===== config.mk =====
export PLATFORM = asap7
export DESIGN_NAME = agex_mul_ctrl
export DESIGN_NICKNAME = d
export VERILOG_FILES = /design/src/rtl/agex_pkg.sv /design/src/rtl/agex_mul_dp.sv /design/src/rtl/agex_mul_ctrl.sv
export SDC_FILE = /design/constraint.sdc
export NUM_CORES = 1
export LEC_CHECK = 0
export BUFFER_PORTS_ARGS = -buffer_cell BUFx2_ASAP7_75t_R
export CAP_MARGIN = 40
export CORE_MARGIN = 1
export CORE_UTILIZATION = 40
export CORNER = TC
export CTS_CLUSTER_DIAMETER = 30
export DETAILED_ROUTE_END_ITERATION = 6
export GPL_TIMING_DRIVEN = 0
export PLACE_DENSITY = 0.59
export SYNTH_ARGS = -nofsm -noshare
export SYNTH_HDL_FRONTEND = slang
export SYNTH_SLANG_ARGS = --single-unit

===== constraint.sdc =====
# times in ps, capacitances in fF
create_clock -name clk -period 1209 [get_ports clk]
set_input_delay 60.45 -clock clk [delete_from_list [all_inputs] [get_ports clk]]
set_output_delay 60.45 -clock clk [all_outputs]
set_load 5 [all_outputs]

===== src/rtl/agex_pkg.sv =====
// Shared definitions for the AGEX-stage multiplier: default widths and the
// controller state type.
package agex_pkg;

   localparam int DBITS     = 32;
   localparam int REGNOBITS = 5;

   typedef enum logic [1:0] {
      IDLE,
      RUN,
      DONE
   } mul_state_t;

endpackage


===== src/rtl/agex_mul_dp.sv =====
// Shift-add multiplier datapath: accumulator, shifting multiplicand and
// shifting multiplier. One partial product is folded in per step.
// Optional feature: MUL_EARLY_TERM_EN reports when the remaining multiplier
// bits are all zero, so the controller can stop iterating early.
module agex_mul_dp #(
   parameter int DBITS = agex_pkg::DBITS
) (
   input  logic             clk,
   input  logic             reset,
   input  logic             load,
   input  logic             step,
   input  logic [DBITS-1:0] opnd_a,
   input  logic [DBITS-1:0] opnd_b,
   output logic [DBITS-1:0] acc_next,
   output logic             mplier_empty
);

   logic [DBITS-1:0] acc;
   logic [DBITS-1:0] mcand;
   logic [DBITS-1:0] mplier;

   // Accumulator value after the current step (wraps modulo 2^DBITS).
   always_comb begin
      // NOTE: every always_comb output gets a default first so no path can infer a latch.
      acc_next = acc;
      if (mplier[0]) acc_next = acc + mcand;
   end

`ifdef MUL_EARLY_TERM_EN
   // Nothing left to add once the multiplier shifted by this step is zero.
   assign mplier_empty = (mplier[DBITS-1:1] == '0);
`else
   assign mplier_empty = 1'b0;
`endif

   // Load fresh operands, or advance one shift-add iteration.
   // NOTE: reset is asynchronous (in the sensitivity list), so it acts without a clock edge.
   always_ff @(posedge clk or posedge reset) begin
      if (reset) begin
         // NOTE: sequential state uses non-blocking assignments so all registers update together.
         acc    <= '0;
         mcand  <= '0;
         mplier <= '0;
      end else if (load) begin
         acc    <= '0;
         mcand  <= opnd_a;
         mplier <= opnd_b;
      end else if (step) begin
         acc    <= acc_next;
         mcand  <= mcand << 1;
         mplier <= mplier >> 1;
      end
   end

endmodule


===== src/rtl/agex_mul_ctrl.sv =====
// Iterative MUL controller for the AGEX stage. Runs a shift-add multiply
// over DBITS cycles while stalling the front end, then pulses res_valid for
// one cycle with the low DBITS bits of the product.
// Optional feature: MUL_EARLY_TERM_EN ends the run as soon as the remaining
// multiplier bits are zero (at least one iteration is always performed).
module agex_mul_ctrl #(
   parameter int DBITS     = 32,
   parameter int REGNOBITS = 5
) (
   input  logic                 clk,
   input  logic                 reset,
   input  logic                 start,
   input  logic [DBITS-1:0]     opnd_a,
   input  logic [DBITS-1:0]     opnd_b,
   input  logic [REGNOBITS-1:0] wregno_in,
   input  logic                 flush,
   output logic                 stall,
   output logic                 res_valid,
   output logic [DBITS-1:0]     result,
   output logic [REGNOBITS-1:0] res_wregno,
   output logic [31:0]          mul_count
);

   import agex_pkg::*;

   localparam int CNT_BITS = (DBITS > 1) ? $clog2(DBITS) : 1;
   localparam logic [CNT_BITS-1:0] LAST_ITER = CNT_BITS'(DBITS - 1);

   mul_state_t           state;
   logic [CNT_BITS-1:0]  iter_cnt;
   logic [REGNOBITS-1:0] wregno_cap;
   logic [DBITS-1:0]     acc_next;
   logic                 mplier_empty;
   logic                 load;
   logic                 step;
   logic                 last_iter;

   // A start is taken only when not iterating and not being killed.
   assign load      = (state != RUN) && start && !flush;
   assign step      = (state == RUN);
   assign last_iter = (iter_cnt == LAST_ITER) || mplier_empty;

   agex_mul_dp #(
      .DBITS(DBITS)
   ) u_dp (
      .clk          (clk),
      .reset        (reset),
      .load         (load),
      .step         (step),
      .opnd_a       (opnd_a),
      .opnd_b       (opnd_b),
      .acc_next     (acc_next),
      .mplier_empty (mplier_empty)
   );

   // Controller FSM with registered stall/result outputs and completion counter.
   always_ff @(posedge clk or posedge reset) begin
      if (reset) begin
         state      <= IDLE;
         iter_cnt   <= '0;
         wregno_cap <= '0;
         stall      <= 1'b0;
         res_valid  <= 1'b0;
         result     <= '0;
         res_wregno <= '0;
         mul_count  <= '0;
      end else begin
         res_valid <= 1'b0;
         // The result pulse now ending counts even if a flush arrives with it.
         if (res_valid) mul_count <= mul_count + 32'd1;

         if (flush) begin
            state <= IDLE;
            stall <= 1'b0;
         end else begin
            case (state)
               RUN: begin
                  iter_cnt <= iter_cnt + CNT_BITS'(1);
                  if (last_iter) begin
                     state      <= DONE;
                     stall      <= 1'b0;
                     res_valid  <= 1'b1;
                     result     <= acc_next;
                     res_wregno <= wregno_cap;
                  end
               end
               default: begin
                  if (start) begin
                     state      <= RUN;
                     stall      <= 1'b1;
                     iter_cnt   <= '0;
                     wregno_cap <= wregno_in;
                  end else begin
                     state <= IDLE;
                  end
               end
            endcase
         end
      end
   end

endmodule


# Word level (Yosys, flattened, before mapping)
# Index checks and enable logic that the tools add are counted.
# classes
n_addsub	3
n_eq_ne	4
mux	20
bitwise_logic	2
reduce_logical	10
# ops
cell	n
2-to-1 mux 32 bit	7
adder 32 x 1 -> 32 bit (second input constant)	1
adder 32 bit	1
2-to-1 mux 5 bit	2
2-to-1 mux 1 bit	8
2-to-1 mux 2 bit	3
AND reduction 3 bit	2
adder 5 x 1 -> 5 bit (second input constant)	1
== test 5 bit (second input constant)	1
AND reduction 2 bit	2
nonzero test 2 bit	2
!= test 3 x 2 -> 1 bit (second input constant)	1
nonzero test 3 bit	1
== test 2 x 1 -> 1 bit (second input constant)	1
logical AND 1 bit	2
!= test 2 x 1 -> 1 bit (second input constant)	1
NOT 1 bit	2
zero test 1 bit	1
# word_totals
ff_bits	179
input_bits	73
output_inout_bits	71
wordCells	50

# Longest topological paths before layout
# Gate-level depths: netlist of the first run.
# depth
ltp_word	4
depth_mapped	10
depth_no_buf	10

# Modules after synthesis
# Synthesis of the first run repeated with hierarchy kept, for this count alone.
# hier_totals
cells_unflattened	1335
hier_area_um2	182.221
# modules_own_cells
mod	n_inst	cells_per_inst	area_each_um2	seq_area_each_um2
agex_mul_dp	1	969	126.933	36.392
agex_mul_ctrl	1	366	55.287	31.464

# Worst setup path before layout of the first run
# Ideal clock, no wire load.
# synth_timing
kind	flip-flop to flip-flop
startpoint	reg u_dp.mcand[0]
endpoint	reg result[28]
arrival_time_ps	396.9
path_slack_ps	803.6
path_stages_with_launch	11
n_path_buf	0
synth_period_minus_slack_ps	405.4
path_cell_list	DFFASRHQNx1 > NOR2x1 > FAx1 > MAJx2 > OA211x2 > OR4x1 > AO211x2 > AO21x1 > AND3x1 > OR4x1 > OA211x2
# synth_via
elab_chain_len	2
# synth_rtl
item	line	rtl
start, declared	agex_mul_dp.sv:19	logic [DBITS-1:0] mcand;
start signal, assigned	agex_mul_dp.sv:46	mcand <= opnd_a;
start signal, assigned	agex_mul_dp.sv:50	mcand <= mcand << 1;
adder 32 bit	agex_mul_dp.sv:26	if (mplier[0]) acc_next = acc + mcand;
2-to-1 mux 32 bit	agex_mul_dp.sv:26	
end signal, assigned	agex_mul_ctrl.sv:83	result <= acc_next;
end, declared	agex_mul_ctrl.sv:19	output logic [DBITS-1:0] result,
# Every way passes these cells.
# A chain may end at the register's enable or synchronous reset.

# Final worst setup path of the first run
# Same ends and word-level chain as after synthesis.

==> run_results.csv, run 1 <==
group,metric,value,unit
die,die_x,23.2,µm
detailed_routing,dr.pass1.iters,4,
run,cap_violations,0,
timing,skew,7.31,ps
power,leakage,155,nW
timing,setup_tns,0,ps
timing,hold_violations,0,
cells_and_area,area_growth,17.9,%
detailed_routing,routed_wl,4240,µm
worst_setup_path,cp.required,1292,ps
clock_network,postCtsSetupBuffers,0,
logic_synthesis,ys_seq_area_frac,0.376,
worst_setup_path,cp.arrival,531,ps
logic_synthesis,synth_area_per_cell,0.139,µm²
clock_network,cts.htree.levels,4,
global_route,grt_max_degree,53,
timing,slew_violations,0,
timing,slew_headroom,0.617,
place,gp_congestion,0.602,
global_route,grtUsageTotal,0.0969,
clock_network,cts-root-buf,"BUFx4",
timing,setup-violations-final,0,
worst_setup_path,crit_fanout,5,
detailed_routing,detail_route.wl_per_cell,2.29,µm
worst_hold_path,hold_class,"input pin to flip-flop",
detailed_routing,routed_via_density,7.23,
power,ir_drop,1.78,mV
die,fp.dieArea,540,µm²
clock_network,clockBufferDepth,2,
timing,worst_pin_slew,123,ps
place,dpl.hpwl,3300,µm
global_route,gr-total-overflow,0,
cells_and_area,nets,1761,
global_route,grt_pass1_wl,6500,µm
worst_setup_path,cp_slowest_stage_delay,85,ps
cells_and_area,antenna_cells,0,
detailed_routing,postRouteAntennaNets,0,
clock_network,cts_tree,"built",
cells_and_area,fin_cells,1856,
logic_synthesis,synth_seq_cells,179,
global_route,grt_pass1_vias,11900,
logic_synthesis,synth_cells,1302,
timing,period_minus_slack,447,ps
cells_and_area,final_cell_mix,"285 x BUFx2, 179 x DFFASRHQNx1, 179 x TIEHIx1",
cells_and_area,fillers,2377,
timing,grt_setup_unrepaired,"no",
clock_network,worst_skew_pair.late_latency,93,ps
clock_network,clk_pin_slew,18,ps
worst_setup_path,slowest_stage,"DFFASRHQNx1",
clock_network,clkSinkCount,179,
place,io_buffer_count,143,
status,outcome,"completed",
cells_and_area,utilization,0.477,
logic_synthesis,yosys.cell_types.count,37,
die,ioPinCount,144,
die,dieHeight,23.2,µm
logic_synthesis,yosysWarnings,1,
worst_setup_path,critPathLaunchType,"flip-flop",
die,start_util,0.405,
logic_synthesis,syn-cell-area,180,µm²
detailed_routing,drc,0,
cells_and_area,drive_above_1_share,0.415,
cells_and_area,layout_commonest_cell,"BUFx2",
place,dp.cells,1782,
detailed_routing,vias,13400,
clock_network,cts_buffers,17,
worst_setup_path,crit_chain,"NOR2x1 -> FAx1 -> MAJx2 -> OA211x2 -> OR4x1 -> AO211x2 -> AO21x1 -> AND3x1 -> OR4x1 -> OA211x2",
die,rows,78,
die,core,446,µm²
timing,fin_crit_sh,0.370,
worst_setup_path,path_class,"flip-flop to flip-flop",
detailed_routing,drt_iter0_drc,374,
worst_setup_path,endpoint_kind,"flip-flop",
timing,fmax,2230,MHz
power,powerDensity,4000,nW/µm²
==> metal layers <==
metal	global-route usage	share of wire	wire length [µm]
M2	0.238	0.42	1770
M3	0.186	0.48	2030
M4	0.0325	0.090	380
M5	0.0191	0.016	67
M6	0	0	0
M7	0	0	0
==> state kept, by name, summed over array words and instances (netlist names) <==
| name | cells |
|---|---|
| state | 2 |
| iter_cnt | 5 |
| u_dp.mcand | 32 |
| result | 32 |
| u_dp.mplier | 32 |
| stall | 1 |
| wregno_cap | 5 |
| u_dp.acc | 32 |
| res_valid | 1 |
| mul_count | 32 |
| res_wregno | 5 |
==> stage by stage <==
| stage | area, µm² | hold WS [ps] | power [W] | setup WS, ps |
|---|---|---|---|---|
| floorplan | 188 | 55.1 | 0.000644 | 660 |
| finish | 213 | 9.34 | 0.000852 | 762 |
| detailed placement | 204 | 57.2 | 0.000705 | 772 |
| global route | 213 | 0.0697 | 0.000884 | 750 |
| CTS | 212 | 0.0612 | 0.000853 | 762 |
| global placement | 203 | 56.0 | 0.000702 | 464 |
==> synth_stat cells <==
cell type,n,area share
AND3x1,41,0.020
AO32x1,11,0.0071
OR2x2,52,0.025
OAI22x1,3,0.0024
OA221x2,1,0.0013
OA22x2,11,0.0089
AO22x1,5,0.0036
AO211x2,5,0.0065
XOR2x2,28,0.025
OAI21x1,43,0.028
TIEHIx1,1,0.00024
NOR3x1,1,0.00089
AOI221x1,2,0.0023
OR4x1,35,0.020
OA211x2,79,0.051
OR3x1,46,0.022
AO21x1,81,0.039
AO31x2,5,0.0065
AND2x2,68,0.033
AOI211x1,8,0.0078
AOI21x1,76,0.049
OA31x2,4,0.0049
AND4x1,16,0.0091
XNOR2x2,71,0.063
MAJx2,18,0.013
FAx1,1,0.0011
OA21x2,40,0.023
AOI22x1,2,0.0016
AO221x1,6,0.0049
INVx1,122,0.030
DFFASRHQNx1,179,0.38
NOR2x1,18,0.0087
BUFx2,100,0.040
OR5x1,6,0.0039
NAND3x1,8,0.0071
OA222x2,2,0.0019
NAND2x1,107,0.052
==> cells by family (layout without fill, tap and decap cells) <==
kind of cell | count (synthesis) | in the layout | share of synthesized area
flip-flops | 179 | 179 | 0.376
AND/OR/NAND/NOR | 398 | 398 | 0.202
AO/OA/AOI/OAI | 384 | 384 | 0.250
other | 1 | 179 | 0.000243
adder cells (fa/ha/maj) | 19 | 19 | 0.0142
XOR/XNOR | 99 | 99 | 0.0880
buffers and inverters | 222 | 442 | 0.0700
==> worst paths after layout <==
check	startpoint	endpoint	slack, ps	depth (start not counted)
setup / recovery	u_dp.mcand[0]	result[28]	762	10
hold / removal	opnd_a[11]	u_dp.mcand[11]	9	4
setup reg to reg	u_dp.mcand[0]	result[28]	762	10
hold reg to reg	u_dp.mplier[21]	u_dp.mplier[20]	53	1
max in group asynchronous	reset	u_dp.acc[3]	1022	6
min in group asynchronous	reset	res_wregno[3]	19	4
==> critical path, delay by kind of cell (launching register included) <==
kind | cells | cell delay [ps]
fa+ha+maj | 2 | 70
simple gates | 4 | 138
flops | 1 | 85
compound gates | 4 | 142
==> area by class of cell <==
cell class	instances	area, µm²	share of cell area
Multi-Input combinational cell	900	99.8	0.469
Sequential cell	179	67.9	0.319
Timing Repair Buffer	188	14.8	0.0696
Tie cell	179	7.83	0.0368
Buffer	100	7.29	0.0343
Inverter	122	5.38	0.0253
Tap cell	156	4.55	0.0214
Clock buffer	22	4.30	0.0202
Clock inverter	10	0.860	0.00404
==> repair_timing <==
action	CTS	global route
hold buffers	36	6
hold endpoints to repair	72	6
resized for setup	0	0
==> power breakdown <==
group          leakage (nW)  switching [W]  internal, W
Clock                  7.36      0.0000687    0.0000769
Combinational           118       0.000249     0.000241
Sequential             29.6      0.0000315     0.000185
Total                   155       0.000349     0.000502
Power figures use the tool's default switching activity.
==> run 2: changes to the inputs <==
--- a/config.mk
+++ b/config.mk
@@ -5,6 +5,7 @@
 export SDC_FILE = /design/constraint.sdc
 export NUM_CORES = 1
 export LEC_CHECK = 0
+export ABC_AREA = 1
 export BUFFER_PORTS_ARGS = -buffer_cell BUFx2_ASAP7_75t_R
 export CAP_MARGIN = 40
 export CORE_MARGIN = 1
==> constraint.sdc (replaced) <==
# times in ps, capacitances in fF
create_clock -name clk -period 415 [get_ports clk]
set_input_delay 20.75 -clock clk [delete_from_list [all_inputs] [get_ports clk]]
set_output_delay 20.75 -clock clk [all_outputs]
set_load 5 [all_outputs]
==> run_results.csv, run 2 <==
group,metric,value,unit
power,powerDensity,8800,nW/µm²
global_route,m3_usage,0.201,
clock_network,clkSinkCount,179,
worst_setup_path,slowest_stage,"DFFASRHQNx1",
logic_synthesis,async_reset_ff_frac,1.00,
clock_network,cts.htree.levels,4,
global_route,gr-max-usage-layer,"M2",
die,die_x,22.8,µm
clock_network,cts_tree,"built",
timing,holdWs,9.67,ps
logic_synthesis,synth_common_cells,"205 x INVx1, 179 x DFFASRHQNx1, 149 x NOR2x1, 95 x AOI21x1, 91 x NAND2x1",
timing,fmax,2730,MHz
worst_setup_path,rr_startpoint,"u_dp.mcand[1]",
die,start_util,0.407,
timing,fin_crit_sh,0.882,
clock_network,clockBufferDepth,2,
logic_synthesis,yosys.cell_types.count,42,
cells_and_area,final_cell_mix,"476 x BUFx2, 204 x INVx1, 179 x DFFASRHQNx1, 179 x TIEHIx1, 149 x NOR2x1",
logic_synthesis,yosys.area.top_type,"DFFASRHQNx1",
detailed_routing,routed_wl,4280,µm
timing,skew,11.4,ps
logic_synthesis,yosysMostFrequentCell,"INVx1",
timing,hold_violations,0,
logic_synthesis,synth_seq_cells,179,
logic_synthesis,synth_comb_area_leader,"compound AO/OA/AOI/OAI gates",
logic_synthesis,synthXorXnorAreaFrac,0.0730,
cells_and_area,antenna_cells,0,
die,fp.dieArea,521,µm²
worst_setup_path,cp-startpoint,"u_dp.mcand[1]",
worst_hold_path,hp-start,"start",
logic_synthesis,synth_area_per_cell,0.136,µm²
cells_and_area,nets,1984,
power,leakage,168,nW
clock_network,ctsResizeCount,0,
power,pwr-share-seq,0.291,
worst_setup_path,cp_common_cell,"NAND2x1",
global_route,grtUsageTotal,0.101,
worst_setup_path,crit_fanout,4,
timing,setup_tns,0,ps
worst_setup_path,path_class,"flip-flop to flip-flop",
detailed_routing,detail_route.wl_per_cell,2.06,µm
detailed_routing,m4WireLength,339,µm
logic_synthesis,synth_compound_area_frac,0.227,
power,switchingPower,0.000858,W
worst_setup_path,crit_buf_inv,2,
power,clkPwrFrac,0.209,
status,outcome,"completed",
power,internal_power,0.00111,W
run,cap_violations,0,
worst_setup_path,cp_slowest_stage_delay,75,ps
timing,worst_pin_slew,149,ps
cells_and_area,drive_above_1_share,0.367,
logic_synthesis,synthAdderAreaFrac,0.00496,
worst_setup_path,cp.required,484,ps
timing,slew_violations,0,
timing,period_minus_slack,366,ps
timing,slew_headroom,0.534,
power,combPwrFrac,0.500,
global_route,grt_max_degree,63,
detailed_routing,drc,0,
logic_synthesis,yosysWarnings,1,
worst_setup_path,critPathLaunchType,"flip-flop",
die,dieHeight,22.8,µm
worst_setup_path,critPathTopFamily,"simple AND/OR/NAND/NOR gates",
logic_synthesis,ys_top_cells_by_area,"DFFASRHQNx1 39%, NOR2x1 7.5%, AOI21x1 6.4%",
clock_network,cts_buffers,17,
timing,grt_setup_unrepaired,"no",
place,io_buffer_count,143,
detailed_routing,vias,13800,
clock_network,hold_buffers,286,
logic_synthesis,synth_top_area_frac,0.391,
worst_setup_path,crit_chain,"INVx2 -> FAx1 -> INVx1 -> NAND2x1 -> OAI21x1 -> AOI21x1 -> NOR2x1 -> NAND2x1 -> NAND3x1 -> NAND2x1 -> AOI21x1 -> OAI21x1",
detailed_routing,routed_via_density,6.64,
global_route,grt_pass1_wl,6720,µm
power,sw_frac_of_total,0.436,
logic_synthesis,ys_seq_area_frac,0.391,
cells_and_area,layout_commonest_cell,"BUFx2",
clock_network,worst_skew_pair.late_latency,98,ps
logic_synthesis,syn-cell-area,174,µm²
worst_setup_path,cp.arrival,435,ps
global_route,m2_usage,0.240,
logic_synthesis,synth_cells,1280,
logic_synthesis,yosys.area_share.simple,0.220,
worst_setup_path,endpoint_kind,"flip-flop",
power,ir_drop,3.65,mV
place,dpl.hpwl,3210,µm
worst_hold_path,hold_class,"input pin to flip-flop",
clock_network,clk_pin_slew,18,ps
place,gp_congestion,0.585,
die,ioPinCount,144,
global_route,grtUsagem4,0.0289,
detailed_routing,drt_iter0_drc,227,
logic_synthesis,ys.flop_type,"DFFASRHQNx1",
global_route,gr-total-overflow,0,
cells_and_area,area_growth,29.0,%
clock_network,cts-root-buf,"BUFx4",
die,rows,76,
detailed_routing,dr.pass1.iters,4,
global_route,grt_pass1_vias,12800,
detailed_routing,wl_m3,2110,µm
die,core,427,µm²
timing,setup-violations-final,0,
detailed_routing,postRouteAntennaNets,0,
clock_network,postCtsSetupBuffers,0,
detailed_routing,wl_m2,1740,µm
run 2: tightest hold or removal path, delay by kind of cell:
| family | cells | cell delay, ps |
|---|---|---|
| AOI/OAI and AO/OA | 1 | 8 |
| and+or+nand+nor | 2 | 55 |
| buffers and inverters | 2 | 30 |
run 2: worst paths after layout:
check | to | slack (ps) | cells after the start
min in group asynchronous | u_dp.mplier[11] | 22 | 7
hold / removal | u_dp.acc[27] | 10 | 5
setup reg to reg | u_dp.acc[24] | 49 | 12
hold reg to reg | mul_count[16] | 59 | 1
setup / recovery | u_dp.acc[24] | 49 | 12
max in group asynchronous | u_dp.acc[11] | 326 | 7
run 2: per-layer routing:
layer | part of all wire | up-vias
M1 | - | 5247
M2 | 0.41 | 7736
M3 | 0.49 | 691
M4 | 0.079 | 96
M5 | 0.021 | 0
M6 | 0 | 0
M7 | 0 | -
run 2: cells by family (layout without fill, tap and decap cells):
group	after synthesis	count (layout)
adders and majority gates	6	6
AOI/OAI and AO/OA	340	340
and+or+nand+nor	398	398
DFF	179	179
other	1	179
xor gates and xnor gates	78	78
buffers and inverters	278	743
run 2: power by group through the flow:
stage / Clock [W] / Combinational (W) / Sequential, W
finish: 0.000412 / 0.000986 / 0.000573
global route: 0.000436 / 0.00103 / 0.000578
CTS: 0.000418 / 0.000985 / 0.000572
detailed placement: 0 / 0.000900 / 0.000580
global placement: 0 / 0.000891 / 0.000581
floorplan: 0 / 0.000797 / 0.000570
run 2: layout make-up:
class / instances / area [µm²]
Timing Repair Buffer: 433 / 32.7
Fill cell: 2327 / 203
Buffer: 56 / 4.67
Sequential cell: 179 / 67.9
Clock buffer: 20 / 3.72
Inverter: 222 / 10.0
Tie cell: 179 / 7.83
Clock inverter: 12 / 1.59
Tap cell: 152 / 4.43
Multi-Input combinational cell: 822 / 91.0
run 2: through the flow:
| stage | util | power (W) | instance area (µm²) | setup WS (ps) | cells |
|---|---|---|---|---|---|
| after CTS | 0.524 | 0.00198 | 224 | 51.2 | 2074 |
| after global placement | 0.460 | 0.00147 | 196 | 41.5 | 1753 |
| after floorplan | - | 0.00137 | 181 | 93.1 | 1458 |
| after detailed placement | 0.463 | 0.00148 | 198 | 50.8 | 1756 |
| final | 0.525 | 0.00197 | 224 | 49.1 | 2075 |
| after global routing | 0.525 | 0.00205 | 224 | 35.6 | 2075 |
==> run 3: changes to the inputs <==
--- a/config.mk
+++ b/config.mk
@@ -8,13 +8,15 @@
 export ABC_AREA = 1
 export BUFFER_PORTS_ARGS = -buffer_cell BUFx2_ASAP7_75t_R
 export CAP_MARGIN = 40
+export CELL_PAD_IN_SITES_DETAIL_PLACEMENT = 1
+export CELL_PAD_IN_SITES_GLOBAL_PLACEMENT = 1
 export CORE_MARGIN = 1
 export CORE_UTILIZATION = 40
 export CORNER = TC
 export CTS_CLUSTER_DIAMETER = 30
 export DETAILED_ROUTE_END_ITERATION = 6
 export GPL_TIMING_DRIVEN = 0
-export PLACE_DENSITY = 0.59
+export PLACE_DENSITY = 0.7
 export SYNTH_ARGS = -nofsm -noshare
 export SYNTH_HDL_FRONTEND = slang
 export SYNTH_SLANG_ARGS = --single-unit
==> run_results.csv, run 3 (synthesis results as in run 2) <==
group,metric,value,unit
clock_network,clkSinkCount,179,
power,powerDensity,8960,nW/µm²
detailed_routing,drc,0,
detailed_routing,routed_via_density,6.79,
place,io_buffer_count,143,
timing,setup_tns,0,ps
power,ir_drop,3.17,mV
timing,period_minus_slack,363,ps
worst_setup_path,cp.arrival,431,ps
worst_setup_path,cp.required,483,ps
worst_setup_path,r2r-end,"u_dp.acc[24]",
place,dp.cells,1756,
detailed_routing,routed_wl,4710,µm
cells_and_area,drive_above_1_share,0.366,
timing,slew_violations,0,
worst_setup_path,path_class,"flip-flop to flip-flop",
place,gp_congestion,0.573,
die,dieHeight,22.8,µm
die,die_x,22.8,µm
worst_setup_path,rr_worst_depth,12,
status,outcome,"completed",
detailed_routing,dr.pass1.iters,4,
run,cap_violations,0,
detailed_routing,detail_route.wl_per_cell,2.27,µm
detailed_routing,postRouteAntennaNets,0,
global_route,grt_pass1_wl,7270,µm
timing,setup-violations-final,0,
worst_setup_path,endpoint_kind,"flip-flop",
cells_and_area,utilization,0.525,
worst_setup_path,rr_startpoint,"u_dp.mcand[1]",
detailed_routing,drt_iter0_drc,208,
die,core,427,µm²
worst_setup_path,rrSetupSlack,52,ps
worst_setup_path,cp-startpoint,"u_dp.mcand[1]",
cells_and_area,final_cell_mix,"473 x BUFx2, 204 x INVx1, 179 x DFFASRHQNx1, 179 x TIEHIx1, 149 x NOR2x1",
global_route,grt_max_degree,54,
clock_network,clockBufferDepth,2,
timing,skew,7.29,ps
worst_hold_path,hold_class,"input pin to async pin",
worst_setup_path,critPathLaunchType,"flip-flop",
detailed_routing,vias,14100,
timing,holdWs,6.02,ps
die,rows,76,
clock_network,clk_pin_slew,19,ps
cells_and_area,area_growth,29.1,%
timing,fmax,2760,MHz
clock_network,postCtsSetupBuffers,0,
cells_and_area,antenna_cells,0,
worst_setup_path,crit_fanout,4,
global_route,grtUsageTotal,0.110,
timing,worst_pin_slew,141,ps
clock_network,worst_skew_pair.late_latency,92,ps
timing,slew_headroom,0.558,
global_route,grt_pass1_vias,13200,
timing,hold_violations,0,
timing,grt_setup_unrepaired,"no",
cells_and_area,layout_commonest_cell,"BUFx2",
worst_setup_path,crit_path_end,"u_dp.acc[24]",
die,ioPinCount,144,
place,dpl.hpwl,3380,µm
die,fp.dieArea,521,µm²
clock_network,cts.htree.levels,4,
clock_network,cts-root-buf,"BUFx4",
cells_and_area,nets,1983,
global_route,gr-total-overflow,0,
power,leakage,169,nW
clock_network,cts_tree,"built",
timing,fin_crit_sh,0.874,
die,start_util,0.407,
cells_and_area,fin_cells,2074,
clock_network,cts_buffers,17,
## run 3: cell count changes in the layout (fill, tap and decap cells not counted), sizes merged
cell  change
BUF       -1
## run 3: worst min-delay path by stage
stage	startpoint	end	slack, ps	depth (start not counted)
2_1_floorplan	opnd_a[0]	u_dp.mcand[0]	27	1
3_3_place_gp	opnd_b[31]	u_dp.mplier[31]	45	2
3_5_place_dp	reset	mul_count[3]	41	2
4_1_cts	opnd_a[14]	u_dp.mcand[14]	0.09	5
5_1_grt	reset	mul_count[20]	4	6
6_report	reset	mul_count[4]	6	6
## run 3: area by class of cell
type,instances,area (µm²)
plain buffers,56,4.67
clock buffers,20,3.95
clock inverters,12,1.72
fillers,3094,203
inverters,222,10.0
multi-input cells,822,91.0
flip-flops and latches,179,67.9
well taps,152,4.43
tie cells,179,7.83
repair buffers,432,32.6
## run 3: worst max-delay path, cell delays in order (launching register included)
cell	delay, ps
DFFASRHQNx1	75
INVx2	24
FAx1	36
INVx1	16
NAND2x1	25
OAI21x1	23
AOI21x1	33
NOR2x1	25
NAND2x1	19
NAND3x1	12
NAND2x1	17
AOI21x1	17
OAI21x1	15
## run 3: timing repair
item	CTS	global route
endpoints found under the hold margin	196	15
hold buffers	271	15
resized for setup	0	0
## run 3: routing by layer
layer	routed length [µm]	share of wire	track usage
M2	1840	0.39	0.251
M3	2440	0.52	0.232
M4	323	0.069	0.0240
M5	110	0.023	0.0249
M6	0	0	0
M7	0	0	0
## run 3: power breakdown
part	leakage, nW	switching (W)	internal (W)
sequential	27.7	0.0000984	0.000475
clock	7.62	0.000220	0.000216
combinational	133	0.000563	0.000435
total	169	0.000881	0.00113
## run 3: per-stage QoR
stage               setup WS, ps  power (W)  cell area, µm²
global placement            51.6    0.00148             196
floorplan                   93.1    0.00137             181
CTS                         49.8    0.00200             223
detailed placement          51.9    0.00149             198
finish                      52.2    0.00201             224
global route                35.3    0.00208             224
